--- config.mk ---
export PLATFORM = ihp-sg13g2
export DESIGN_NAME = yolo_isif_src
export DESIGN_NICKNAME = d
export VERILOG_FILES = /design/src/rtl/yolo_isif_src_pkg.sv /design/src/rtl/yolo_isif_src_fifo.sv /design/src/rtl/yolo_isif_src.sv
export SDC_FILE = /design/constraint.sdc
export NUM_CORES = 1
export LEC_CHECK = 0
export ABC_AREA = 1
export BUFFER_PORTS_ARGS = -buffer_cell sg13g2_buf_2
export CORE_ASPECT_RATIO = 1.4
export CORE_MARGIN = 25
export CORE_UTILIZATION = 34
export CTS_CLUSTER_DIAMETER = 120
export CTS_CLUSTER_SIZE = 4
export DETAILED_ROUTE_END_ITERATION = 16
export PLACE_DENSITY = 0.5
export SYNTH_ARGS = -nofsm -noshare
export SYNTH_HDL_FRONTEND = slang
export SYNTH_SLANG_ARGS = --single-unit
--- constraint.sdc ---
create_clock -name clk -period 2.8 [get_ports clk]
set_clock_uncertainty 0.2 [all_clocks]
set_input_delay 0.7 -clock clk [delete_from_list [all_inputs] [get_ports clk]]
set_output_delay 0.7 -clock clk [all_outputs]
set_load 0.02 [all_outputs]
--- src/rtl/yolo_isif_src_pkg.sv ---
`default_nettype none
// +-----------------------------------------------------------------------+
// | yolo_isif_src_pkg : shared widths, entry layout and frame-check codes |
// | Rev 1.0                                                               |
// +-----------------------------------------------------------------------+
package yolo_isif_src_pkg;

  localparam int TBITS_DEF     = 32;
  localparam int TBYTE_DEF     = TBITS_DEF / 8;
  localparam int FRAME_LEN_DEF = 8;   // matches the core's column count

  // FIFO entry is packed as {last, user, strb, data}
  function automatic int entry_w(input int tbits, input int tbyte);
    return tbits + tbyte + 2;
  endfunction

  localparam int ENTRY_W = entry_w(TBITS_DEF, TBYTE_DEF);

  typedef enum logic [1:0] {
    FC_MID   = 2'd0,
    FC_GOOD  = 2'd1,
    FC_SHORT = 2'd2,
    FC_LONG  = 2'd3
  } frame_chk_e;

endpackage
`default_nettype wire

--- src/rtl/yolo_isif_src_fifo.sv ---
`default_nettype none
// +-----------------------------------------------------------------------+
// | yolo_fwft_fifo : first-word-fall-through FIFO with registered head    |
// | Rev 1.0                                                               |
// +-----------------------------------------------------------------------+
module yolo_fwft_fifo #(
  parameter int WIDTH = 38,
  parameter int DEPTH = 16
) (
  input  logic             clk,
  input  logic             rst,
  input  logic             wr_en,
  input  logic [WIDTH-1:0] wr_data,
  output logic             full,
  input  logic             rd_en,
  output logic [WIDTH-1:0] rd_data,
  output logic             rd_valid
);

  localparam int           AW       = $clog2(DEPTH);
  localparam logic [AW:0]  FULL_CNT = (AW+1)'(DEPTH);

  logic [WIDTH-1:0] mem_q [DEPTH];
  logic [AW-1:0]    wr_ptr_q, wr_ptr_d;
  logic [AW-1:0]    rd_ptr_q, rd_ptr_d;
  logic [AW:0]      count_q, count_d;
  logic [WIDTH-1:0] head_q, head_d;
  logic             valid_q, valid_d;
  logic             pop;

  always_comb begin
    pop      = rd_en && valid_q;
    wr_ptr_d = wr_ptr_q;
    rd_ptr_d = rd_ptr_q;
    count_d  = count_q;
    if (wr_en) wr_ptr_d = wr_ptr_q + 1'b1;
    if (pop)   rd_ptr_d = rd_ptr_q + 1'b1;
    if (wr_en && !pop)      count_d = count_q + 1'b1;
    else if (!wr_en && pop) count_d = count_q - 1'b1;

    // Head after this edge: the beat being written bypasses storage when it
    // is about to become the only entry, so there is never a bubble.
    valid_d = (count_d != '0);
    head_d  = '0;
    if (valid_d) begin
      if (wr_en && (rd_ptr_d == wr_ptr_q)) head_d = wr_data;
      else                                 head_d = mem_q[rd_ptr_d];
    end
  end

  always_ff @(posedge clk) begin
    if (wr_en) mem_q[wr_ptr_q] <= wr_data;
  end

  always_ff @(posedge clk) begin
    if (rst) begin
      wr_ptr_q <= '0;
      rd_ptr_q <= '0;
      count_q  <= '0;
      head_q   <= '0;
      valid_q  <= 1'b0;
    end else begin
      wr_ptr_q <= wr_ptr_d;
      rd_ptr_q <= rd_ptr_d;
      count_q  <= count_d;
      head_q   <= head_d;
      valid_q  <= valid_d;
    end
  end

  assign full     = (count_q == FULL_CNT);
  assign rd_data  = head_q;
  assign rd_valid = valid_q;

endmodule
`default_nettype wire

--- src/rtl/yolo_isif_src.sv ---
`default_nettype none
// +-----------------------------------------------------------------------+
// | yolo_isif_src : AXI-Stream to isif FIFO-read bridge with frame check  |
// | Rev 1.0                                                               |
// +-----------------------------------------------------------------------+
module yolo_isif_src
  import yolo_isif_src_pkg::*;
#(
  parameter int TBITS     = TBITS_DEF,
  parameter int TBYTE     = TBYTE_DEF,
  parameter int DEPTH     = 16,
  parameter int FRAME_LEN = FRAME_LEN_DEF
) (
  input  logic             clk,
  input  logic             rst,
  input  logic [TBITS-1:0] s_axis_tdata,
  input  logic [TBYTE-1:0] s_axis_tkeep,
  input  logic             s_axis_tlast,
  input  logic             s_axis_tuser,
  input  logic             s_axis_tvalid,
  output logic             s_axis_tready,
  output logic [TBITS-1:0] isif_data_dout,
  output logic [TBYTE-1:0] isif_strb_dout,
  output logic             isif_last_dout,
  output logic             isif_user_dout,
  output logic             isif_empty_n,
  input  logic             isif_read,
  output logic             frame_err,
  output logic [15:0]      frame_cnt
);

  localparam int            EW        = entry_w(TBITS, TBYTE);
  localparam int            BW        = $clog2(FRAME_LEN);
  localparam logic [BW-1:0] LAST_BEAT = BW'(FRAME_LEN - 1);

  logic          fifo_full;
  logic          push;
  logic [EW-1:0] wr_entry;
  logic [EW-1:0] head_entry;

  logic [BW-1:0] beat_cnt_q, beat_cnt_d;
  logic          frame_err_q, frame_err_d;
  logic [15:0]   frame_cnt_q, frame_cnt_d;
  frame_chk_e    chk;

  // tready depends only on registered fill level, never on isif_read
  assign s_axis_tready = !fifo_full && !rst;
  assign push          = s_axis_tvalid && s_axis_tready;
  assign wr_entry      = {s_axis_tlast, s_axis_tuser, s_axis_tkeep, s_axis_tdata};

  yolo_fwft_fifo #(
    .WIDTH (EW),
    .DEPTH (DEPTH)
  ) u_fifo (
    .clk      (clk),
    .rst      (rst),
    .wr_en    (push),
    .wr_data  (wr_entry),
    .full     (fifo_full),
    .rd_en    (isif_read),
    .rd_data  (head_entry),
    .rd_valid (isif_empty_n)
  );

  assign {isif_last_dout, isif_user_dout, isif_strb_dout, isif_data_dout} = head_entry;

  always_comb begin
    chk = FC_MID;
    if (s_axis_tlast) chk = (beat_cnt_q == LAST_BEAT) ? FC_GOOD : FC_SHORT;
    else if (beat_cnt_q == LAST_BEAT) chk = FC_LONG;

    beat_cnt_d  = beat_cnt_q;
    frame_err_d = frame_err_q;
    frame_cnt_d = frame_cnt_q;
    if (push) begin
      case (chk)
        FC_GOOD: begin
          beat_cnt_d  = '0;
          frame_cnt_d = frame_cnt_q + 16'd1;
        end
        FC_SHORT, FC_LONG: begin
          beat_cnt_d  = '0;
          frame_err_d = 1'b1;
        end
        default: beat_cnt_d = beat_cnt_q + 1'b1;
      endcase
    end
  end

  always_ff @(posedge clk) begin
    if (rst) begin
      beat_cnt_q  <= '0;
      frame_err_q <= 1'b0;
      frame_cnt_q <= '0;
    end else begin
      beat_cnt_q  <= beat_cnt_d;
      frame_err_q <= frame_err_d;
      frame_cnt_q <= frame_cnt_d;
    end
  end

  assign frame_err = frame_err_q;
  assign frame_cnt = frame_cnt_q;

endmodule
`default_nettype wire

# --- Word-level counts from Yosys, hierarchy flattened ---
# Memories as Yosys holds them, arrays and structs flattened. A register that Yosys moved wholly into a read port is not among the register bits.
# Cells that the tools add are included.
op_classes:
  n_eq_ne: 5
  reduce_logical: 15
  n_bitwise: 1
  n_mul: 0
  addsub: 6
  n_shift: 0
  magnitude_cmp: 0
  n_mux: 9
  div_mod_pow: 0
ops:
  columns: ["op", "count"]
  rows:
  - ["16-bit by 1-bit adder with 16-bit output (second input constant)", 1]
  - ["5-bit two-way mux", 2]
  - ["4-bit by 1-bit adder with 4-bit output (second input constant)", 2]
  - ["2-bit two-way mux", 3]
  - ["5-bit by 1-bit adder with 5-bit output (second input constant)", 1]
  - ["5-bit == test (second input constant)", 1]
  - ["1-bit logical AND", 5]
  - ["5-bit nonzero test", 1]
  - ["5-bit by 1-bit subtractor with 5-bit output (second input constant)", 1]
  - ["2-bit == test (second input constant)", 2]
  - ["1-bit zero test", 4]
  - ["4-bit two-way mux", 1]
  - ["2-bit AND reduction", 2]
  - ["2-bit OR reduction", 2]
  - ["3-bit by 1-bit adder with 3-bit output (second input constant)", 1]
  - ["3-bit == test (second input constant)", 1]
  - ["3-bit two-way mux", 1]
  - ["3-bit OR reduction", 1]
  - ["2-bit by 1-bit == test with 1-bit output (second input constant)", 1]
  - ["1-bit two-way mux", 2]
  - ["1-bit inverter", 1]
word_totals:
  romBits: 0
  inputBits: 42
  wordCells: 44
  out_inout_bits: 57
  ramBits: 608
  latchBits: 0
  memories: 1
  reg_bits: 34
mem_list:
  columns: ["memory", "words", "word_bits", "read_ports", "rd_ports_with_merged_regs", "write_ports", "line_no", "rtl"]
  rows:
  - ["u_fifo.mem_q", 16, 38, 1, 1, 1, "yolo_isif_src_fifo.sv:23", "logic [WIDTH-1:0] mem_q [DEPTH];"]

# --- Logic depth before layout (Yosys ltp) ---
# Gate-level depths: netlist of run 1.
depth:
  ltp_word: 11
  depth_mapped: 19

# --- Hierarchy ---
# From an unflattened synthesis of run 1, not the netlist that was laid out.
unflattened:
  cells_unflattened: 4027
  area_unflattened_um2: 61314.0
by_module_without_submodules:
  columns: ["mod", "seq_area_each_um2", "instances", "area_per_inst_um2", "cells_each"]
  rows:
  - ["yolo_fwft_fifo", 32332.6, 1, 59546.8, 3916]
  - ["yolo_isif_src", 979.8, 1, 1767.2, 111]

# --- Worst setup path before layout of run 1 ---
# Ideal clock, no wire load.
synth_path:
  path_type: "input to register"
  startpoint: "in isif_read"
  endpoint: "reg u_fifo.head_q[35] (netlist: u_fifo.rd_data[35]), read port of u_fifo.mem_q"
  stages: 17
  setup_time_ns: 0.119
  arrival_time_ns: 1.813
  path_slack_ns: 0.668
  path_cell_list: "nand2_2 nor2_2 nand2_2 buf_8 nand2b_2 buf_8 nand2_2 buf_8 xnor2_1 nor3_2 buf_4 buf_8 buf_8 nor2_1 nand2_1 nand2_1 nor2_2"
synth_via:
  elab_chain_cells: 7
synth_lines:
  columns: ["item", "line_no", "rtl"]
  rows:
  - ["start, declared", "yolo_isif_src.sv:27", "input logic isif_read,"]
  - ["1-bit logical AND *", "yolo_isif_src_fifo.sv:32", "pop = rd_en && valid_q;"]
  - ["1-bit logical AND or 1-bit zero test (tied branches)", "yolo_isif_src_fifo.sv:39, yolo_isif_src_fifo.sv:38", null]
  - ["5-bit two-way mux or 1-bit logical AND (tied branches)", "yolo_isif_src_fifo.sv:39, yolo_isif_src_fifo.sv:38", null]
  - ["5-bit two-way mux", "yolo_isif_src_fifo.sv:38", "if (wr_en && !pop) count_d = count_q + 1'b1;"]
  - ["5-bit nonzero test", "yolo_isif_src_fifo.sv:43", "valid_d = (count_d != '0);"]
  - ["1-bit inverter (no source line)", null, null]
  - ["2-bit OR reduction (no source line)", null, null]
  - ["end, declared", "yolo_isif_src_fifo.sv:27", "logic [WIDTH-1:0] head_q, head_d;"]
# Every way passes the cells marked *; elsewhere a longest branch is shown, timed or not.
# A chain may end at the register's enable or synchronous reset.

# --- Worst setup path in the final report of run 1 ---
layout_path:
  startpoint: "in isif_read"
  endpoint: "reg u_fifo.head_q[36] (netlist: u_fifo.rd_data[36]), read port of u_fifo.mem_q"
# The elaborated chain is that of the path after synthesis.

==> results of run 1 <==
where the power goes:
part | total [mW] | internal, mW | switching [mW]
clock network | 16.1 | 11.8 | 4.25
logic | 4.31 | 1.77 | 2.54
registers | 14.6 | 14.3 | 0.293
total | 35.0 | 28.0 | 7.09
worst max-delay path, delay by kind of cell:
family                    cells  cell delay [ps]
xor gates and xnor gates      1              240
buffers and inverters         4              660
and+or+nand+nor               9              880
cell families (layout without fill, tap and decap cells):
| kind of cell | Yosys count | in the layout | synth area share (%) |
|---|---|---|---|
| simple gates | 2166 | 2166 | 29.6 |
| flops | 680 | 680 | 53.5 |
| compound gates | 624 | 624 | 9.09 |
| buf+inv | 426 | 1006 | 7.52 |
| xor+xnor | 11 | 11 | 0.256 |
| other cells | 1 | 680 | 0.0117 |
routing by layer:
| layer | up-vias | global-route usage, % | wire (um) |
|---|---|---|---|
| Metal5 | - | 0 | 0 |
| Metal4 | 0 | 0.0759 | 2780 |
| Metal3 | 303 | 13.2 | 63100 |
| Metal2 | 12900 | 19.9 | 78700 |
| Metal1 | 15300 | - | - |
cells in the final DEF, fill, tap and decap left out, types with 4 or more instances in the layout:
cell type  synthesis  routed
a21oi_1           12      12
buf_1            113     458
buf_16             3     229
buf_2             90     175
buf_4            113      40
buf_8             37      34
dfrbpq_1         680     680
inv_1             64      64
inv_2              4       4
nand2_1          918     918
nand2_2            9       9
nand2b_1         371     371
nand2b_2          12      12
nand3_1          470     470
nand3b_1         153     153
nor2_1           141     141
nor2_2            16      16
nor2b_1           41      41
nor3_1            22      22
nor3_2             5       5
o21ai_1          612     612
tiehi              1     680
xnor2_1            8       8
area by class of cell:
| class | count | area [um^2] |
|---|---|---|
| flip-flops and latches | 680 | 33300 |
| inverters | 70 | 399 |
| tie cells | 680 | 4940 |
| fillers | 11100 | 102000 |
| repair buffers | 707 | 6290 |
| clock buffers | 229 | 10400 |
| multi-input cells | 2801 | 24300 |
metrics by stage:
step	worst slack [ps]	cell area, um^2	hold WS (ps)	util (%)	setup TNS (ps)
global placement	22.2	69200	71.7	38.1	0
global route	352	79600	97.6	43.9	0
CTS	481	79600	82.3	43.9	0
floorplan	668	67200	65.3	-	0
detailed placement	-20.4	69200	75.8	38.1	-32.3
finish	403	79600	82.1	43.9	0
flip-flops by register name, summed over array words and instances, names as in the netlist:
signal,flops
u_fifo.rd_ptr_q,4
u_fifo.count_q,5
u_fifo.rd_data,38
frame_cnt,16
u_fifo.rd_valid,1
frame_err,1
u_fifo.wr_ptr_q,4
u_fifo.mem_q,608
beat_cnt_q,3
path summary, 6_finish.rpt:
check                           cells after the start                 end  slack (ps)
worst min register to register                      2  u_fifo.mem_q[7][8]          80
worst max-delay path                               14  u_fifo.rd_data[36]         400
worst max register to register                     13  u_fifo.rd_data[36]         530
worst min-delay path                                2  u_fifo.mem_q[7][8]          80
==> flow_summary.toml, run 1 <==
[outcome]
status = "complete, but fails checks"
violations = "fanout limit"

[run]
max_cap_viol_count = 0

[hold_path]
holdCritStartpoint = "u_fifo.mem_q[7][8]"
worstHoldPathType = "flop to flop"

[critical_path]
cpPeakStageDelay_ps = 320
start_kind = "input port"
timing.critical_path.mode_cell = "nand2_1"
r2r_start = "u_fifo.rd_valid"
crit_arrival_ps = 2500
path_max_fanout = 8
required_ps = 2900
worstSetupEndpointType = "flop"
cp_cell_sequence = "buf_2 > nand2_2 > nor2_2 > nand3_1 > xor2_1 > inv_1 > buf_8 > buf_8 > nand2_1 > nor2b_1 > nor2_1 > nand2_1 > nand2_1 > nor2_2"
worst-setup-path-type = "input port to flop"
worst_path_max_delay_cell = "inv_1"
cp-startpoint = "isif_read"

[pwr]
ir_worst_vdd_uv = 12600
p_total_mw = 35.0
p_leak_nw = 6840
power_density_nw_per_um2 = 440

[clock_tree]
clock-sinks = 680
cts.path.max_buffers = 4
cts_max_level = 5
cts_setup_buffers = 0
numCtsBuffers = 219
cts_tree = "built"
cts-root-buf = "buf_16"
clkSlewWorstSetupHoldPaths_ps = 20
cts_hold_buf = 0
clk_latency_ps = 430
cts-resized-gates = 0

[global_route]
grtUsageTotal_pct = 8.13
grt_pass1_wl_mm = 216
grt_pass1_vias = 29400
grt_max_degree = 17
grt_antenna_before_repair = 1
overflow = 0

[sta]
hold_viol = 0
rsz0062_at_grt = "no"
finalCriticalPeriod_ps = 2400
period_share_pct = 85.6
drv_fanout = 1
slew_viol_final = 0
fmax_ghz = 0.417
tightest_slew_ps = 348
setup_viol = 0
slew_headroom_pct = 86.1

[synth]
synth_area_leaders = "dfrbpq_1 (53%), nand2_1 (11%), o21ai_1 (8.9%)"
ys_ff_latch = 680
syn_area_um2 = 62300
yosys.area.top_type = "dfrbpq_1"
yosys.cell_types.count = 29
syn_inst = 3908
synthMostInstantiatedCell = "nand2_1"
postSynthAreaPerCell_um2 = 15.9
yosysSeqAreaShare_pct = 53.5
ys_top_cells_by_count = "nand2_1 (918), dfrbpq_1 (680), o21ai_1 (612)"
synth_flop_cell = "dfrbpq_1"
netlist.area_leader.share_pct = 53.5
yosysWarnings = 1

[cells_and_area]
area_growth_pct = 27.8
num_antenna_cells = 0
drive_above_1_share_pct = 10.2
final_cell_count_no_fill = 5167
nNetsFinal = 5201

[floorplanning]
dieWidth_um = 412
coreArea_um2 = 181000
nWellTaps = 0
num_io_pins = 99
num_rows = 133
die_height_um = 556
dieArea_um2 = 229000
start_util_pct = 34.3

[drt]
firstDrtPassIters = 5
vias = 28500
vias_per_cell = 5.51
drc = 0
drtAntennaViolNets = 0
post_drt_wl_per_cell_um = 28.0
drtIter0Drc = 1251
drt_wl_total_mm = 145

[placed_design]
port-buffer-count = 98
hpwl_mm = 108
place_congestion = 0.472
dpl.cell_count = 4938
No activity file was read; power rests on OpenSTA's default activity.
==> run 2: changes to the inputs <==
Settings changed: CORE_MARGIN 25 to 20.
==> run 2 against run 1 <==
Effect of this change:
- the run still ends with fanout limit unresolved
- largest power group unchanged
- routed wire length is 0.57% higher
- sequential cell count unchanged
- total power hardly changed
==> flow_summary.toml, run 2 (same netlist as run 1, synthesis figures left out) <==
[drt]
vias_per_cell = 5.53
firstDrtPassIters = 5
drc = 0
drtIter0Drc = 1114
drt_wl_total_mm = 145
vias = 28400
drtAntennaViolNets = 0
post_drt_wl_per_cell_um = 28.3

[sta]
setup_slack_ps = 503
fmax_ghz = 0.435
slew_viol_final = 0
slew_headroom_pct = 84.6
tightest_slew_ps = 387
fin_tns_setup_ps = 0
rsz0062_at_grt = "no"
finalCriticalPeriod_ps = 2300
hold_viol = 0
drv_fanout = 1
setup_viol = 0
period_share_pct = 82.0

[pwr]
p_total_mw = 35.0
power_switching_mw = 7.10
intPower_mw = 27.9
power_frac_seq_pct = 41.8
pwr-share-clk_pct = 46.0
ir_worst_vdd_uv = 14200
p_leak_nw = 6870
switching_share_pct = 20.3
comb_power_share_pct = 12.2
power_density_nw_per_um2 = 441

[global_route]
grt-busiest-layer = "Metal2"
gr-usage-metal2_pct = 20.6
overflow = 0
grt_pass1_vias = 29400
metal4_usage_pct = 0.0133
grt_max_degree = 17
grt_pass1_wl_mm = 216
grtUsageTotal_pct = 8.57
grt_antenna_before_repair = 1
grt_util_metal3_pct = 14.2

[clock_tree]
cts_hold_buf = 0
numCtsBuffers = 219
clkSlewWorstSetupHoldPaths_ps = 20
cts-resized-gates = 0
cts_setup_buffers = 0
clock-sinks = 680
cts.path.max_buffers = 4
clk_latency_ps = 420
cts_max_level = 5
cts_tree = "built"
cts-root-buf = "buf_16"

[floorplanning]
dieWidth_um = 402
nWellTaps = 0
coreArea_um2 = 182000
num_io_pins = 99
die_height_um = 546
num_rows = 133
start_util_pct = 34.3
dieArea_um2 = 219000

[critical_path]
path_max_fanout = 8
worst-setup-path-type = "input port to flop"
start_kind = "input port"
required_ps = 2890
crit_arrival_ps = 2380
worstSetupEndpointType = "flop"

[placed_design]
place_worst_setup_slack_ps = 62.3
hpwl_mm = 108
port-buffer-count = 98
dpl-instance-area_um2 = 69100
place_congestion = 0.463

[cells_and_area]
largest_register = "u_fifo.mem_q"
fin_area_um2 = 79500
final_cell_mix = "nand2_1 (918), dfrbpq_1 (680), tiehi (680)"
final_common_cell = "nand2_1"
num_antenna_cells = 0
regArea_um2 = 33300
nNetsFinal = 5180
multi_input_area_um2 = 24300
drive_above_1_share_pct = 10.6
largest_reg_flops = 608
fillers = 11100
area_growth_pct = 27.7

[outcome]
violations = "fanout limit"
status = "complete, but fails checks"

[hold_path]
worstHoldPathType = "flop to flop"

[run]
max_cap_viol_count = 0
run 2: cell count changes in the layout (fill, tap and decap cells not counted):
| cell | previous run | this run |
|---|---|---|
| buf_2 | 175 | 189 |
| buf_1 | 458 | 422 |
| buf_16 | 229 | 230 |
run 2: worst max-delay path: stages:
cell and delay, ps:
buf_2 60, nand2_2 110, nor2_2 90, nand2_2 120, nand2b_2 90, nand2_2 100, inv_2 100, buf_8 130
buf_2 140, buf_1 180, nand3b_1 130, nand3_1 70, nor2b_1 130, nor2_1 50, nand2_1 40, nand2_1 50
nor2_1 90
run 2: worst paths after layout:
| kind | from | end | slack [ps] | cells after the start |
|---|---|---|---|---|
| hold / removal | u_fifo.mem_q[3][34] | u_fifo.mem_q[3][34] | 80 | 2 |
| setup reg to reg | u_fifo.count_q[2] | u_fifo.mem_q[6][19] | 630 | 9 |
| hold reg to reg | u_fifo.mem_q[3][34] | u_fifo.mem_q[3][34] | 80 | 2 |
| setup / recovery | isif_read | u_fifo.rd_data[11] | 500 | 17 |
run 2: cell type report:
type	count	area share (%)
Inverter	70	0.502
Sequential cell	680	41.9
Multi-Input combinational cell	2801	30.5
Tie cell	680	6.21
Timing Repair Buffer	686	7.80
Clock buffer	229	13.1
run 2: metrics by stage:
step,std cells,hold slack [ps],utilization [%]
floorplan,4587,65.3,-
CTS,5146,85.3,43.8
detailed placement,4917,78.7,38.0
global route,5146,90.4,43.8
global placement,4917,74.6,38.0
finish,5146,82.5,43.8
run 2: power by group through the flow:
stage	clock (mW)	combinational (mW)	sequential, mW
floorplan	0	2.69	14.7
global placement	0	4.33	14.7
detailed placement	0	4.32	14.7
CTS	16.2	4.34	14.7
global route	16.7	4.81	14.7
finish	16.1	4.28	14.6
run 2: per-layer routing:
layer	up-vias	routed length [um]
Metal5	-	5
Metal4	2	1920
Metal3	240	65100
Metal2	13000	78400
Metal1	15200	-
==> run 3: changes to the inputs <==
Settings changed: ABC_AREA 1 to 0.
Clock period 2.8 ns to 2.2 ns, I/O delays scaled along.
==> run 3 against run 2 <==
Effect of this change:
- clock power up 27%
- total power up 33%
- combinational power rose by 50%
- register-to-register slack lost 480 ps
- critical path type unchanged
- sequential share of layout area decreased by 1.6 points
- critical path depth fell by 8
- the flow still finishes with violations (fanout limit)
- non-clock buffer count up 16
- cell area increased by 4.1%
- global-route usage shrank 0.34 points
- routed wire length down 1.5%
- via count is 7.9% lower
- worst setup slack worse by 470 ps
==> flow_summary.toml, run 3 <==
[drt]
drtIter0Drc = 1306
post_drt_wl_per_cell_um = 32.4
vias_per_cell = 5.93
drt_wl_total_mm = 143
vias = 26200
drtAntennaViolNets = 0
drc = 0
firstDrtPassIters = 5

[cells_and_area]
nNetsFinal = 4450
drive_above_1_share_pct = 14.2
area_growth_pct = 29.7
largest_register = "u_fifo.mem_q"
final_common_cell = "tiehi"
largest_reg_flops = 608
final_cell_mix = "tiehi (680), dfrbpq_1 (678), mux2_1 (660)"
fillers = 10800

[clock_tree]
clkSlewWorstSetupHoldPaths_ps = 20
numCtsBuffers = 219
cts_tree = "built"
clock-sinks = 680
cts.path.max_buffers = 4
cts-root-buf = "buf_16"
cts_max_level = 5
clk_latency_ps = 420

[global_route]
grt_max_degree = 17
grt_antenna_before_repair = 0
grt_pass1_wl_mm = 212
overflow = 0
grtUsageTotal_pct = 8.23
grt_pass1_vias = 27600

[pwr]
switching_share_pct = 20.1
ir_worst_vdd_uv = 11600
power_density_nw_per_um2 = 563
intPower_mw = 37.2
p_leak_nw = 7030
comb_power_share_pct = 13.8
power_frac_seq_pct = 42.4
pwr-share-clk_pct = 43.9
power_switching_mw = 9.38

[critical_path]
required_ps = 2300
worst-setup-path-type = "input port to flop"
start_kind = "input port"
worstSetupEndpointType = "flop"
path_max_fanout = 8
crit_arrival_ps = 2260

[synth]
yosysWarnings = 1
yosysSeqAreaShare_pct = 52.2
syn_area_um2 = 63800
ys_ff_latch = 680
yosys.cell_types.count = 37
yosys.area.top_type = "dfrbpq_1"
synth_flop_cell = "dfrbpq_1"
ys_top_cells_by_count = "dfrbpq_1 (680), mux2_1 (660), a21oi_1 (337)"
synthMuxAreaShare_pct = 19.3
postSynthAreaPerCell_um2 = 20.0
netlist.area_leader.share_pct = 52.2
synthMostInstantiatedCell = "dfrbpq_1"
syn_inst = 3190
synth_compound_area_share_pct = 10.7
synth_area_leaders = "dfrbpq_1 (52%), mux2_1 (19%), a21oi_1 (4.8%)"
synth_comb_area_leader = "multiplexers"
synth_xor_area_share_pct = 0.546
synthSimpleGateAreaFrac_pct = 10.7

[floorplanning]
dieWidth_um = 406
die_height_um = 553
start_util_pct = 34.4
nWellTaps = 0
num_rows = 134
num_io_pins = 99
coreArea_um2 = 185000
dieArea_um2 = 224000

[hold_path]
worstHoldPathType = "flop to flop"

[sta]
rsz0062_at_grt = "no"
timing.hold.ws_ps = 91.7
finalCriticalPeriod_ps = 2170
setup_slack_ps = 32.8
tightest_slew_ps = 330
fin_tns_setup_ps = 0
slew_headroom_pct = 86.8
setup_viol = 0
hold_viol = 0
fmax_ghz = 0.461
drv_fanout = 1
slew_viol_final = 0
period_share_pct = 98.5

[outcome]
violations = "fanout limit"
status = "complete, but fails checks"

[placed_design]
place_worst_setup_slack_ps = -317
place_congestion = 0.477
port-buffer-count = 98
hpwl_mm = 108

[run]
max_cap_viol_count = 0
## run 3: repair_timing
item / in CTS / in global routing
pin swaps: 0 / 1
resized for setup: 4 / 10
endpoints found under the setup margin: 27 / 34
hold endpoints to repair: 2 / 1
hold buffers: 1 / 1
setup buffers: 0 / 3
## run 3: critical path, cell delays in order
cell and delay, ps:
dlygate4sd3_1 360, buf_2 110, buf_2 140, nor4_2 230, and2_1 200, buf_8 120, buf_8 80, buf_1 240
mux2_1 230
## run 3: final timing paths
kind                                          from             endpoint  slack (ps)  cells after the start
worst max register to register  u_fifo.rd_ptr_q[2]   u_fifo.rd_data[37]         150                     10
worst max-delay path                           rst  u_fifo.mem_q[3][37]          30                      9
worst min register to register           frame_err            frame_err          90                      2
worst min-delay path                     frame_err            frame_err          90                      2
## run 3: metal layers
layer	vias up	routed length [um]	track usage, %	share of wire [%]
Metal5	-	19	0	0.013
Metal4	2	2610	0.0485	1.8
Metal3	362	61000	12.9	43
Metal2	12000	79600	20.7	56
Metal1	13800	-	-	-
## run 3: power groups by stage
stage	combinational, mW	clock (mW)	sequential [mW]
2_1_floorplan	3.95	0	19.7
3_3_place_gp	6.35	0	19.9
3_5_place_dp	6.40	0	19.9
4_1_cts	6.46	20.6	19.8
5_1_grt	7.08	21.2	19.9
6_report	6.42	20.5	19.7
## run 3: cells by family (layout without fill, tap and decap cells)
| kind of cell | after synthesis | count (layout) |
|---|---|---|
| multiplexers | 669 | 669 |
| other | 1 | 681 |
| AO/OA/AOI/OAI | 681 | 681 |
| AND/OR/NAND/NOR | 736 | 736 |
| XOR/XNOR | 24 | 24 |
| buffers and inverters | 399 | 946 |
| flip-flops | 680 | 680 |
## run 3: layout make-up
cell class                      instances  area, um^2  area share (%)
Antenna cell                            1        5.44         0.00658
Inverter                               15        83.5           0.101
Tie cell                              680        4940            5.97
Clock buffer                          229       10400            12.6
Sequential cell                       680       33300            40.3
Timing Repair Buffer                  702        7700            9.31
Multi-Input combinational cell       2110       26300            31.8
## run 3: through the flow
stage                     total power [mW]  utilization (%)  area (um^2)  std cells
final                                 46.6             44.7        82700       4417
after global routing                  48.2             44.7        82700       4416
after CTS                             46.8             44.6        82700       4412
after detailed placement              26.3             39.0        72200       4182
after global placement                26.2             39.0        72200       4178
after floorplan                       23.7                -        68700       3869
